[config.mk]
export PLATFORM = ihp-sg13g2
export DESIGN_NAME = fetch_unit
export DESIGN_NICKNAME = d
export VERILOG_FILES = /design/src/rtl/fetch_unit.sv
export SDC_FILE = /design/constraint.sdc
export NUM_CORES = 1
export LEC_CHECK = 0
export ABC_AREA = 1
export BUFFER_PORTS_ARGS = -buffer_cell sg13g2_buf_2
export CORE_MARGIN = 30
export CORE_UTILIZATION = 25
export CTS_CLUSTER_DIAMETER = 200
export DETAILED_ROUTE_END_ITERATION = 7
export GPL_ROUTABILITY_DRIVEN = 1
export PLACE_DENSITY = 0.54
export SLEW_MARGIN = 5
export SYNTH_ARGS = -nofsm -noshare
export SYNTH_HDL_FRONTEND = slang
export SYNTH_SLANG_ARGS = --single-unit
[constraint.sdc]
create_clock -name clk -period 3.4 [get_ports clk]
set_input_delay 0.34 -clock clk [delete_from_list [all_inputs] [get_ports clk]]
set_output_delay 0.34 -clock clk [all_outputs]
set_load 0.005 [all_outputs]
[src/rtl/fetch_unit.sv]
// fetch_unit: instruction-fetch stage in front of a combinational instruction
// memory. Owns the word-index PC, captures the returned word into a registered
// valid/ready output stage, and handles stalls, redirects with flush, and EBREAK halt.
//
// Optional build macro FETCH_PERF_CNT_EN adds fetch_count / stall_count outputs.
//
// state | meaning
// ------+-------------------------------------------------------------
// START | first cycle after reset release; imem_addr settles, no capture
// FETCH | capturing imem_data into the output register whenever it is free
// HALT  | EBREAK captured; pc frozen, no further capture until redirect
module fetch_unit #(
   parameter int              ADDR_W     = 6,
   parameter int              MEM_DEPTH  = 48,
   parameter logic [ADDR_W-1:0] RESET_PC = '0,
   parameter logic [31:0]     HALT_INSTR = 32'h00100073
) (
   input  logic              clk,
   input  logic              rst,
   output logic [ADDR_W-1:0] imem_addr,
   input  logic [31:0]       imem_data,
   input  logic              redirect_valid,
   input  logic [ADDR_W-1:0] redirect_target,
   output logic              if_valid,
   input  logic              if_ready,
   output logic [31:0]       if_instr,
   output logic [ADDR_W-1:0] if_pc,
   output logic              halted
`ifdef FETCH_PERF_CNT_EN
   ,
   output logic [31:0]       fetch_count,
   output logic [31:0]       stall_count
`endif
);

   typedef enum logic [1:0] {
      ST_START = 2'd0,
      ST_FETCH = 2'd1,
      ST_HALT  = 2'd2
   } state_t;

   state_t            state_q, state_d;
   logic [ADDR_W-1:0] pc_q, pc_d;
   logic              if_valid_q, if_valid_d;
   logic [31:0]       if_instr_q, if_instr_d;
   logic [ADDR_W-1:0] if_pc_q, if_pc_d;

   logic              xfer;
   logic              out_free;
   logic [ADDR_W-1:0] redir_pc;
   logic [ADDR_W-1:0] seq_pc;

   // Handshake decode, clamped redirect destination and wrapping sequential PC
   always_comb begin
      xfer     = if_valid_q & if_ready;
      out_free = ~if_valid_q | if_ready;
      // Out-of-range targets land on word 0 rather than reading past memory.
      redir_pc = (32'(redirect_target) >= 32'(MEM_DEPTH)) ? '0 : redirect_target;
      seq_pc   = (pc_q == ADDR_W'(MEM_DEPTH - 1)) ? '0 : pc_q + 1'b1;
   end

   // Next-state, PC and output-register update; redirect outranks everything
   always_comb begin
      state_d    = state_q;
      pc_d       = pc_q;
      if_valid_d = if_valid_q;
      if_instr_d = if_instr_q;
      if_pc_d    = if_pc_q;
      unique case (state_q)
         ST_START: begin
            // A redirect here only steers the PC; START always proceeds.
            state_d = ST_FETCH;
            if (redirect_valid) pc_d = redir_pc;
         end
         ST_FETCH: begin
            if (redirect_valid) begin
               pc_d       = redir_pc;
               if_valid_d = 1'b0;
            end else if (out_free) begin
               if_instr_d = imem_data;
               if_pc_d    = pc_q;
               if_valid_d = 1'b1;
               if (imem_data == HALT_INSTR) state_d = ST_HALT;
               else                         pc_d    = seq_pc;
            end
         end
         ST_HALT: begin
            if (redirect_valid) begin
               pc_d       = redir_pc;
               if_valid_d = 1'b0;
               state_d    = ST_FETCH;
            end else if (xfer) begin
               if_valid_d = 1'b0;
            end
         end
         default: begin
            state_d    = ST_START;
            pc_d       = RESET_PC;
            if_valid_d = 1'b0;
         end
      endcase
   end

   // State and datapath registers
   always_ff @(posedge clk or posedge rst) begin
      if (rst) begin
         state_q    <= ST_START;
         pc_q       <= RESET_PC;
         if_valid_q <= 1'b0;
         if_instr_q <= '0;
         if_pc_q    <= '0;
      end else begin
         state_q    <= state_d;
         pc_q       <= pc_d;
         if_valid_q <= if_valid_d;
         if_instr_q <= if_instr_d;
         if_pc_q    <= if_pc_d;
      end
   end

   assign imem_addr = pc_q;
   assign if_valid  = if_valid_q;
   assign if_instr  = if_instr_q;
   assign if_pc     = if_pc_q;
   assign halted    = (state_q == ST_HALT);

`ifdef FETCH_PERF_CNT_EN
   logic [31:0] fetch_count_q, fetch_count_d;
   logic [31:0] stall_count_q, stall_count_d;

   // Performance counters: transfers and stalled-presentation cycles
   always_comb begin
      fetch_count_d = fetch_count_q;
      stall_count_d = stall_count_q;
      if (xfer)                     fetch_count_d = fetch_count_q + 32'd1;
      if (if_valid_q && !if_ready)  stall_count_d = stall_count_q + 32'd1;
   end

   // Counter registers, untouched by redirect
   always_ff @(posedge clk or posedge rst) begin
      if (rst) begin
         fetch_count_q <= '0;
         stall_count_q <= '0;
      end else begin
         fetch_count_q <= fetch_count_d;
         stall_count_q <= stall_count_d;
      end
   end

   assign fetch_count = fetch_count_q;
   assign stall_count = stall_count_q;
`endif

endmodule

==> run metrics, run 1 <==
status=finished, final reports clean; Critical Path Source Type=register; post-route core utilization=0.313; register area share after synthesis=0.556; endpoints failing setup=0; Worst-Skew Late Latency=around 0.23 ns; CTS Sinks=between 40 and 50; TritonCTS Buffers=9; pins over their fanout limit=0; CP Capture Type=register; Reg clk slew, reported paths=0.05 ns; area of the die=35600 um2; Seq cells post-synth=47; CP startpoint=state_q[0]; First-pass DRT Iterations=4; CTS hold repair buffers=0; cell taking the most area after synthesis=dfrbpq_1; final cycle utilization of the critical path=0.429; synth top area cells=dfrbpq_1 56%, mux2_1 13%, nand2_1 5.8%; die height=~190 um; # rows=33; worst hold start=imem_data[0]; layout cell share with drive strength beyond 1=0.437; first-pass GRT wire length=between 10000 and 15000 um; Crit Reg-Reg Startpoint=state_q[0]; Post-synth top cells=47 x dfrbpq_1, 33 x nand2_1, 30 x mux2_1; Iteration-0 DRC Markers=25; Placer Congestion=0.566; DR vias=~1700; HP Class=input port to register; Distinct cells, synth=20; Slew Viols, Final=0; max_slew headroom=0.878; GR Util All Layers=0.0368; Core Box Area=between 15000 and 20000 um2; overall overflow remaining after global route=0; drt wl/cell=~30 um; crit-path cells=inv_2 > nor2_2 > inv_2 > nor2_2 > nand2_2 > buf_1 > buf_1 > buf_1 > mux2_1; Hold Vio Cnt, Final=0; HPWL after DPL=approximately 8300 um; Cell Area, Synth=a little over 4000 um2; ANT cells=0; Warnings, synthesis=1; Ports=slightly below 90; Critical Path Sink=if_instr[22]; largest net degree at the start of global routing=9; Least-Margin Pin Slew=0.306 ns; Worst R2R Setup Slack=between 1.5 and 2 ns; CTS Buffer Depth=2; clk_skew=0.00419 ns; DR vias/cell=around 5.3; CP required=between 3 and 4 ns; Pwr Density=249 nW/um2; reg2reg end=if_instr[22]; Port Buffer Count=87; max-cap violation count=0; wire length on Metal3=approximately 4600 um; WL Metal4=approximately 16 um; total negative setup slack=0 ns; CTS tree=done; worst-path maximum fanout=8; worst reg-to-reg path cell count=9; chip width=189 um; post_cts resized=0; drt drc=0; CP most frequent cell=buf_1; Worst VDD drop=0.00243 V; Leak=709 nW; Max H-tree Level=3; Mapped Avg Cell Area=19.6 um2; Slowest Stage Delay on Critical Path=between 0.2 and 0.25 ns; Metal2 wire length=5120 um; Crit-path slowest cell=dfrbpq_1; RSZ-0062 raised after global routing=no; syn_nets=approximately 250; Syn Inst Count=around 210; CP Data Arrival Time=between 1.5 and 2 ns; Routed WL=between 9000 and 10000 um; min Tclk post-route=roughly 1.5 ns; FMAX=roughly 0.69 GHz; Yosys top cell area share=0.556; clock root buffer=buf_4; initial antenna violation count=0; vias in the first global route=1928; ys flop type=dfrbpq_1; Tapcells=0; CP Class=register to register; synth-to-layout area growth=20.8%; nets=approximately 360; postcts setup bufs=0; Routed Antenna Nets=0; Initial Utilization=0.259; most frequent cell after synthesis=dfrbpq_1
[placed cells by master, fill, tap and decap left out, drive strengths merged]
master    n
a21o      2
a21oi     3
buf     110
dfrbpq   47
inv      20
mux2     30
nand2    44
nand3    12
nor2     26
nor2b     1
nor3      2
o21ai    18
xor2      1
[sequential cells by signal (all words and copies together) (netlist names)]
name       flops
if_valid       1
if_pc          6
if_instr      32
imem_addr      6
state_q        2
[how the worst min path moves through the flow]
stage / depth (start not counted) / slack [ns] / endpoint
floorplan: 2 / 0.27 / if_instr[0]
global placement: 2 / 0.28 / if_pc[1]
detailed placement: 2 / 0.28 / if_pc[1]
CTS: 3 / 0.27 / if_instr[4]
global route: 3 / 0.26 / if_instr[4]
finish: 3 / 0.29 / if_instr[0]
[critical path: cells and delay by family (launching register included)]
| kind | cells | cell delay, ns |
|---|---|---|
| DFF | 1 | 0.22 |
| and+or+nand+nor | 3 | 0.29 |
| muxes | 1 | 0.17 |
| buffers and inverters | 5 | 0.65 |
[logic make-up after synthesis]
group,Yosys count,synth area share
DFF,47,0.556
muxes,30,0.131
xor gates and xnor gates,1,0.00350
buffers and inverters,25,0.0718
and+or+nand+nor,85,0.185
AOI/OAI and AO/OA,23,0.0521
[stage by stage]
| step | setup WS (ns) | hold slack (ns) | cell area, um2 | total power, mW | std cells |
|---|---|---|---|---|---|
| after global routing | 1.77 | 0.263 | 5000 | 1.30 | 316 |
| after floorplan | 2.03 | 0.275 | 4140 | 0.944 | 211 |
| after global placement | 1.81 | 0.278 | 4870 | 1.04 | 306 |
| final | 1.94 | 0.288 | 5000 | 1.25 | 316 |
| after CTS | 1.90 | 0.275 | 5000 | 1.27 | 316 |
| after detailed placement | 1.78 | 0.281 | 4870 | 1.04 | 306 |
[where the power goes]
group	internal, mW	switching, mW	total [mW]
Clock	0.0982	0.122	0.221
Combinational	0.0946	0.0797	0.174
Sequential	0.824	0.0281	0.852
Total	1.02	0.230	1.25
[cell type report]
class	count	area (um2)
fillers	1084	11000
flip-flops and latches	47	2300
multi-input cells	139	1540
repair buffers	101	891
clock buffers	9	131
inverters	19	131
clock inverters	1	5.44
[routing by layer]
metal	GRT usage	share of wire
Metal5	0	0
Metal4	0	0.0016
Metal3	0.0633	0.47
Metal2	0.0864	0.52
Note: power is estimated with default switching activity, not from simulation.
==> inputs of run 2 (changes only) <==
--- a/config.mk
+++ b/config.mk
@@ -5,14 +5,14 @@
 export SDC_FILE = /design/constraint.sdc
 export NUM_CORES = 1
 export LEC_CHECK = 0
-export ABC_AREA = 1
+export ABC_AREA = 0
 export BUFFER_PORTS_ARGS = -buffer_cell sg13g2_buf_2
 export CORE_MARGIN = 30
 export CORE_UTILIZATION = 25
 export CTS_CLUSTER_DIAMETER = 200
 export DETAILED_ROUTE_END_ITERATION = 7
 export GPL_ROUTABILITY_DRIVEN = 1
-export PLACE_DENSITY = 0.54
+export PLACE_DENSITY = 0.55
 export SLEW_MARGIN = 5
 export SYNTH_ARGS = -nofsm -noshare
 export SYNTH_HDL_FRONTEND = slang
==> constraint.sdc (replaced) <==
create_clock -name clk -period 1.44 [get_ports clk]
set_input_delay 0.144 -clock clk [delete_from_list [all_inputs] [get_ports clk]]
set_output_delay 0.144 -clock clk [all_outputs]
set_load 0.005 [all_outputs]
==> run metrics, run 2 <==
max_slew headroom=0.845; First-pass DRT Iterations=4; clk_skew=about 0.0050 ns; FMAX=approximately 0.86 GHz; Post-synth top cells=47 x dfrbpq_1, 44 x mux2_1, 10 x nand2_1, 10 x nor2_1, 7 x nor2b_1; most frequent cell after synthesis=dfrbpq_1; Cell Area, Synth=approximately 3800 um2; Routed WL=a little over 9000 um; Mapped Avg Cell Area=23.3 um2; critical path depth=6; worst-path maximum fanout=6; HP Class=input port to register; chip width=roughly 180 um; CP Data Arrival Time=around 1.3 ns; status=finished, final reports clean; Slew Viols, Final=0; DR vias/cell=approximately 5.5; final cycle utilization of the critical path=0.806; Initial Utilization=0.258; Total Power=about 3.0 mW; commonest non-fill, non-tap cell in the layout=buf_2; layout cell share with drive strength beyond 1=0.390; ANT cells=0; Reg clk slew, reported paths=around 0.05 ns; vias in the first global route=1734; Iteration-0 DRC Markers=61; fin area=approximately 4900 um2; CP most frequent cell=nor4_2; endpoints failing setup=0; # rows=32; Least-Margin Pin Slew=0.387 ns; Syn Inst Count=165; nets=320; WL Metal4=6 um; synth top area cells=dfrbpq_1 60%, mux2_1 21%, nand2_1 1.9%; pins over their fanout limit=0; overall overflow remaining after global route=0; Yosys top cell area share=0.599; Seq cells post-synth=47; post_cts resized=0; Core Box Area=approximately 15000 um2; clock root buffer=buf_4; RSZ-0062 raised after global routing=no; CTS Buffer Depth=2; Worst-Skew Late Latency=0.23 ns; Pwr Density=roughly 600 nW/um2; TritonCTS Buffers=9; max-cap violation count=0; drt drc=0; drt wl/cell=between 30 and 40 um; Routed Antenna Nets=0; worst reg-to-reg path cell count=6; CTS hold repair buffers=0; CP Class=input port to register; register area share after synthesis=0.599; CP delay by family, top=simple AND/OR/NAND/NOR gates; total negative setup slack=0 ns; ys flop type=dfrbpq_1; area of the die=around 34000 um2; post-route core utilization=0.326; placed cell areas=4730 um2; filler cell count=986; Min Hold Slack=around 0.11 ns; DR vias=roughly 1500; Distinct cells, synth=25; cell taking the most area after synthesis=dfrbpq_1; most frequent cells in the layout=93 x buf_2, 47 x dfrbpq_1, 44 x mux2_1; synth-to-layout area growth=26.7%; CP required=about 1.6 ns; GR Util All Layers=0.0376; CP Capture Type=register; Ports=approximately 90; final setup margin=about 0.28 ns; Buf/Inv on CP=1; postcts setup bufs=0; Metal2 wire length=slightly above 5000 um; Slowest Stage Delay on Critical Path=approximately 0.26 ns; Worst VDD drop=roughly 0.0068 V; min Tclk post-route=around 1.2 ns; Hold Vio Cnt, Final=0; Final Non-Filler Cells=277; CTS Sinks=47; Tapcells=0; Max H-tree Level=3; pre-CTS WS=slightly above 0.02 ns; Port Buffer Count=87; wire length on Metal3=4240 um; Critical Path Source Type=input port; initial antenna violation count=0; crit-path cells=buf_2 > nor4_2 > nand4_1 > nor4_2 > o21ai_1 > mux2_1; Warnings, synthesis=1; Hold Path Stages=2; Placer Congestion=approximately 0.57; die height=about 180 um; syn_nets=between 200 and 250; HPWL after DPL=7910 um; Crit-path slowest cell=o21ai_1; Placed Cells=267; max FFs per register=32; first-pass GRT wire length=roughly 13000 um; CTS tree=done; top sig layer=Metal4; Leak=653 nW; largest net degree at the start of global routing=9
[run 2: cell count changes in the layout (fill, tap and decap cells not counted), sizes merged, moves of 6 or more]
cell and delta:
mux2 +15, nand2 -34, nor2b +6, nand3 -11, buf +7, nor2 -15, o21ai -14, inv -14
[run 2: per-layer routing]
layer | vias up | global-route usage
Metal1 | 840 | -
Metal2 | 677 | 0.0908
Metal3 | 2 | 0.0623
Metal4 | 0 | 0
Metal5 | - | 0
[run 2: final cells by class]
class                           count  area, um2  share of cell area
Sequential cell                    47       2300               0.473
Multi-Input combinational cell    107       1420               0.291
Timing Repair Buffer              108        985               0.202
Clock buffer                        9        131              0.0268
Inverter                            5       27.2             0.00559
Clock inverter                      1       5.44             0.00112
[run 2: path summary, 6_finish.rpt]
| kind | end | slack [ns] | start |
|---|---|---|---|
| min in group asynchronous | if_instr[13] | 0.26 | rst |
| min | if_instr[0] | 0.11 | imem_data[0] |
| max in group asynchronous | if_pc[1] | 0.87 | rst |
| min reg2reg | if_instr[14] | 0.32 | if_instr[14] |
| max reg2reg | if_instr[4] | 0.31 | state_q[0] |
| max | imem_addr[1] | 0.28 | imem_data[2] |
[run 2: cell families after synthesis]
| family | share of synthesized area |
|---|---|
| AOI/OAI and AO/OA | 0.0259 |
| and+or+nand+nor | 0.119 |
| DFF | 0.599 |
| xor gates and xnor gates | 0.0113 |
| muxes | 0.213 |
| buffers and inverters | 0.0316 |
[run 2: where the power goes]
group	switching, mW	total, mW	internal, mW
Clock	0.273	0.505	0.232
Combinational	0.169	0.438	0.268
Sequential	0.0784	2.04	1.96
Total	0.520	2.98	2.46
==> inputs of run 3 (changes only) <==
==> constraint.sdc (replaced) <==
create_clock -name clk -period 1.1 [get_ports clk]
set_input_delay 0.11 -clock clk [delete_from_list [all_inputs] [get_ports clk]]
set_output_delay 0.11 -clock clk [all_outputs]
set_load 0.005 [all_outputs]
==> run metrics, run 3 (synthesized netlist as in run 2, its figures left out) <==
status=finished, final reports clean; initial antenna violation count=0; Ports=88; Routed Antenna Nets=0; die height=approximately 180 um; DR vias/cell=between 5 and 6; first-pass GRT wire length=around 14000 um; Worst-Skew Late Latency=roughly 0.23 ns; Leak=~640 nW; commonest non-fill, non-tap cell in the layout=buf_2; CP required=around 1.2 ns; WL Metal4=about 36 um; Core Box Area=about 15000 um2; Routed WL=between 9000 and 10000 um; placed cell areas=about 4900 um2; max-cap violation count=0; TritonCTS Buffers=9; worst-path maximum fanout=8; CTS Sinks=between 40 and 50; # rows=32; endpoints failing setup=0; DR vias=roughly 1600; Least-Margin Pin Slew=0.221 ns; overall overflow remaining after global route=0; CTS tree=done; drt drc=0; synth-to-layout area growth=32.0%; HPWL after DPL=roughly 8100 um; Tapcells=0; vias in the first global route=1799; largest net degree at the start of global routing=9; Worst VDD drop=0.00554 V; filler cell count=roughly 980; final cycle utilization of the critical path=0.935; max FFs per register=32; Min Hold Slack=between 0.06 and 0.07 ns; Slew Viols, Final=0; Initial Utilization=0.258; area of the die=roughly 34000 um2; Final Non-Filler Cells=between 200 and 300; Placed Cells=roughly 290; wire length on Metal3=between 4000 and 5000 um; CP Class=register to register; fin area=about 5100 um2; most frequent cells in the layout=90 x buf_2, 47 x dfrbpq_1, 44 x mux2_1; Hold Vio Cnt, Final=0; Pwr Density=777 nW/um2; First-pass DRT Iterations=4; max_slew headroom=0.912; Metal2 wire length=4930 um; Max H-tree Level=3; Iteration-0 DRC Markers=60; layout cell share with drive strength beyond 1=0.377; ANT cells=0; GR Util All Layers=0.0388; Port Buffer Count=87; RSZ-0062 raised after global routing=no; CTS hold repair buffers=0; CTS Buffer Depth=2; CP Capture Type=register; chip width=between 150 and 200 um; HP Class=input port to register; Reg clk slew, reported paths=~0.050 ns; drt wl/cell=~32 um; CP Data Arrival Time=between 1 and 1.5 ns; nets=340; clock root buffer=buf_4; Placer Congestion=around 0.57; clk_skew=about 0.0044 ns; pins over their fanout limit=0; min Tclk post-route=about 1.0 ns; Critical Path Source Type=register; FMAX=approximately 0.97 GHz
==> run 3: layout make-up <==
class / count / area [um2] / share of cell area
flip-flops and latches: 47 / 2300 / 0.454
multi-input cells: 107 / 1420 / 0.280
repair buffers: 128 / 1190 / 0.234
clock buffers: 9 / 131 / 0.0258
inverters: 5 / 29.0 / 0.00572
clock inverters: 1 / 5.44 / 0.00107
==> run 3: per-stage QoR <==
step	util	setup slack, ns	setup TNS, ns	power [mW]
floorplan	-	0.0492	0	2.94
global placement	0.330	-0.0641	-0.380	3.32
detailed placement	0.330	-0.0808	-0.468	3.32
CTS	0.339	0.0269	0	4.00
global route	0.340	0.0157	0	4.13
finish	0.340	0.0715	0	3.94
==> run 3: final timing paths <==
path / slack (ns) / cells past startpoint / startpoint / to
max: 0.07 / 6 / state_q[0] / if_pc[3]
min: 0.07 / 2 / imem_data[23] / if_instr[23]
max reg2reg: 0.07 / 6 / state_q[0] / if_pc[3]
min reg2reg: 0.32 / 1 / if_instr[9] / if_instr[9]
max in group asynchronous: 0.55 / 4 / rst / if_instr[5]
min in group asynchronous: 0.14 / 2 / rst / if_instr[27]
==> run 3: worst max-delay path, cell delays in order, from the launching register on <==
cell,delay (ns)
dfrbpq_1,0.19
nand2b_1,0.09
or2_1,0.13
nor2_2,0.11
buf_8,0.12
buf_4,0.12
mux2_1,0.16
==> run 3: where the power goes <==
group          total, mW  switching [mW]  internal (mW)
logic              0.630           0.255          0.375
registers           2.64          0.0778           2.57
clock network      0.668           0.364          0.303
==> run 3: repair_timing <==
action                                 in CTS  in global routing
gates resized for setup                     0                  2
setup buffers                               0                  0
endpoints found under the hold margin       0                  0
setup endpoints to repair                   0                 12
==> run 3: per-layer routing <==
metal / share of wire / global-route usage
Metal3: 0.48 / 0.0670
Metal2: 0.52 / 0.0905
Metal5: 0 / 0
Metal4: 0.0038 / 0
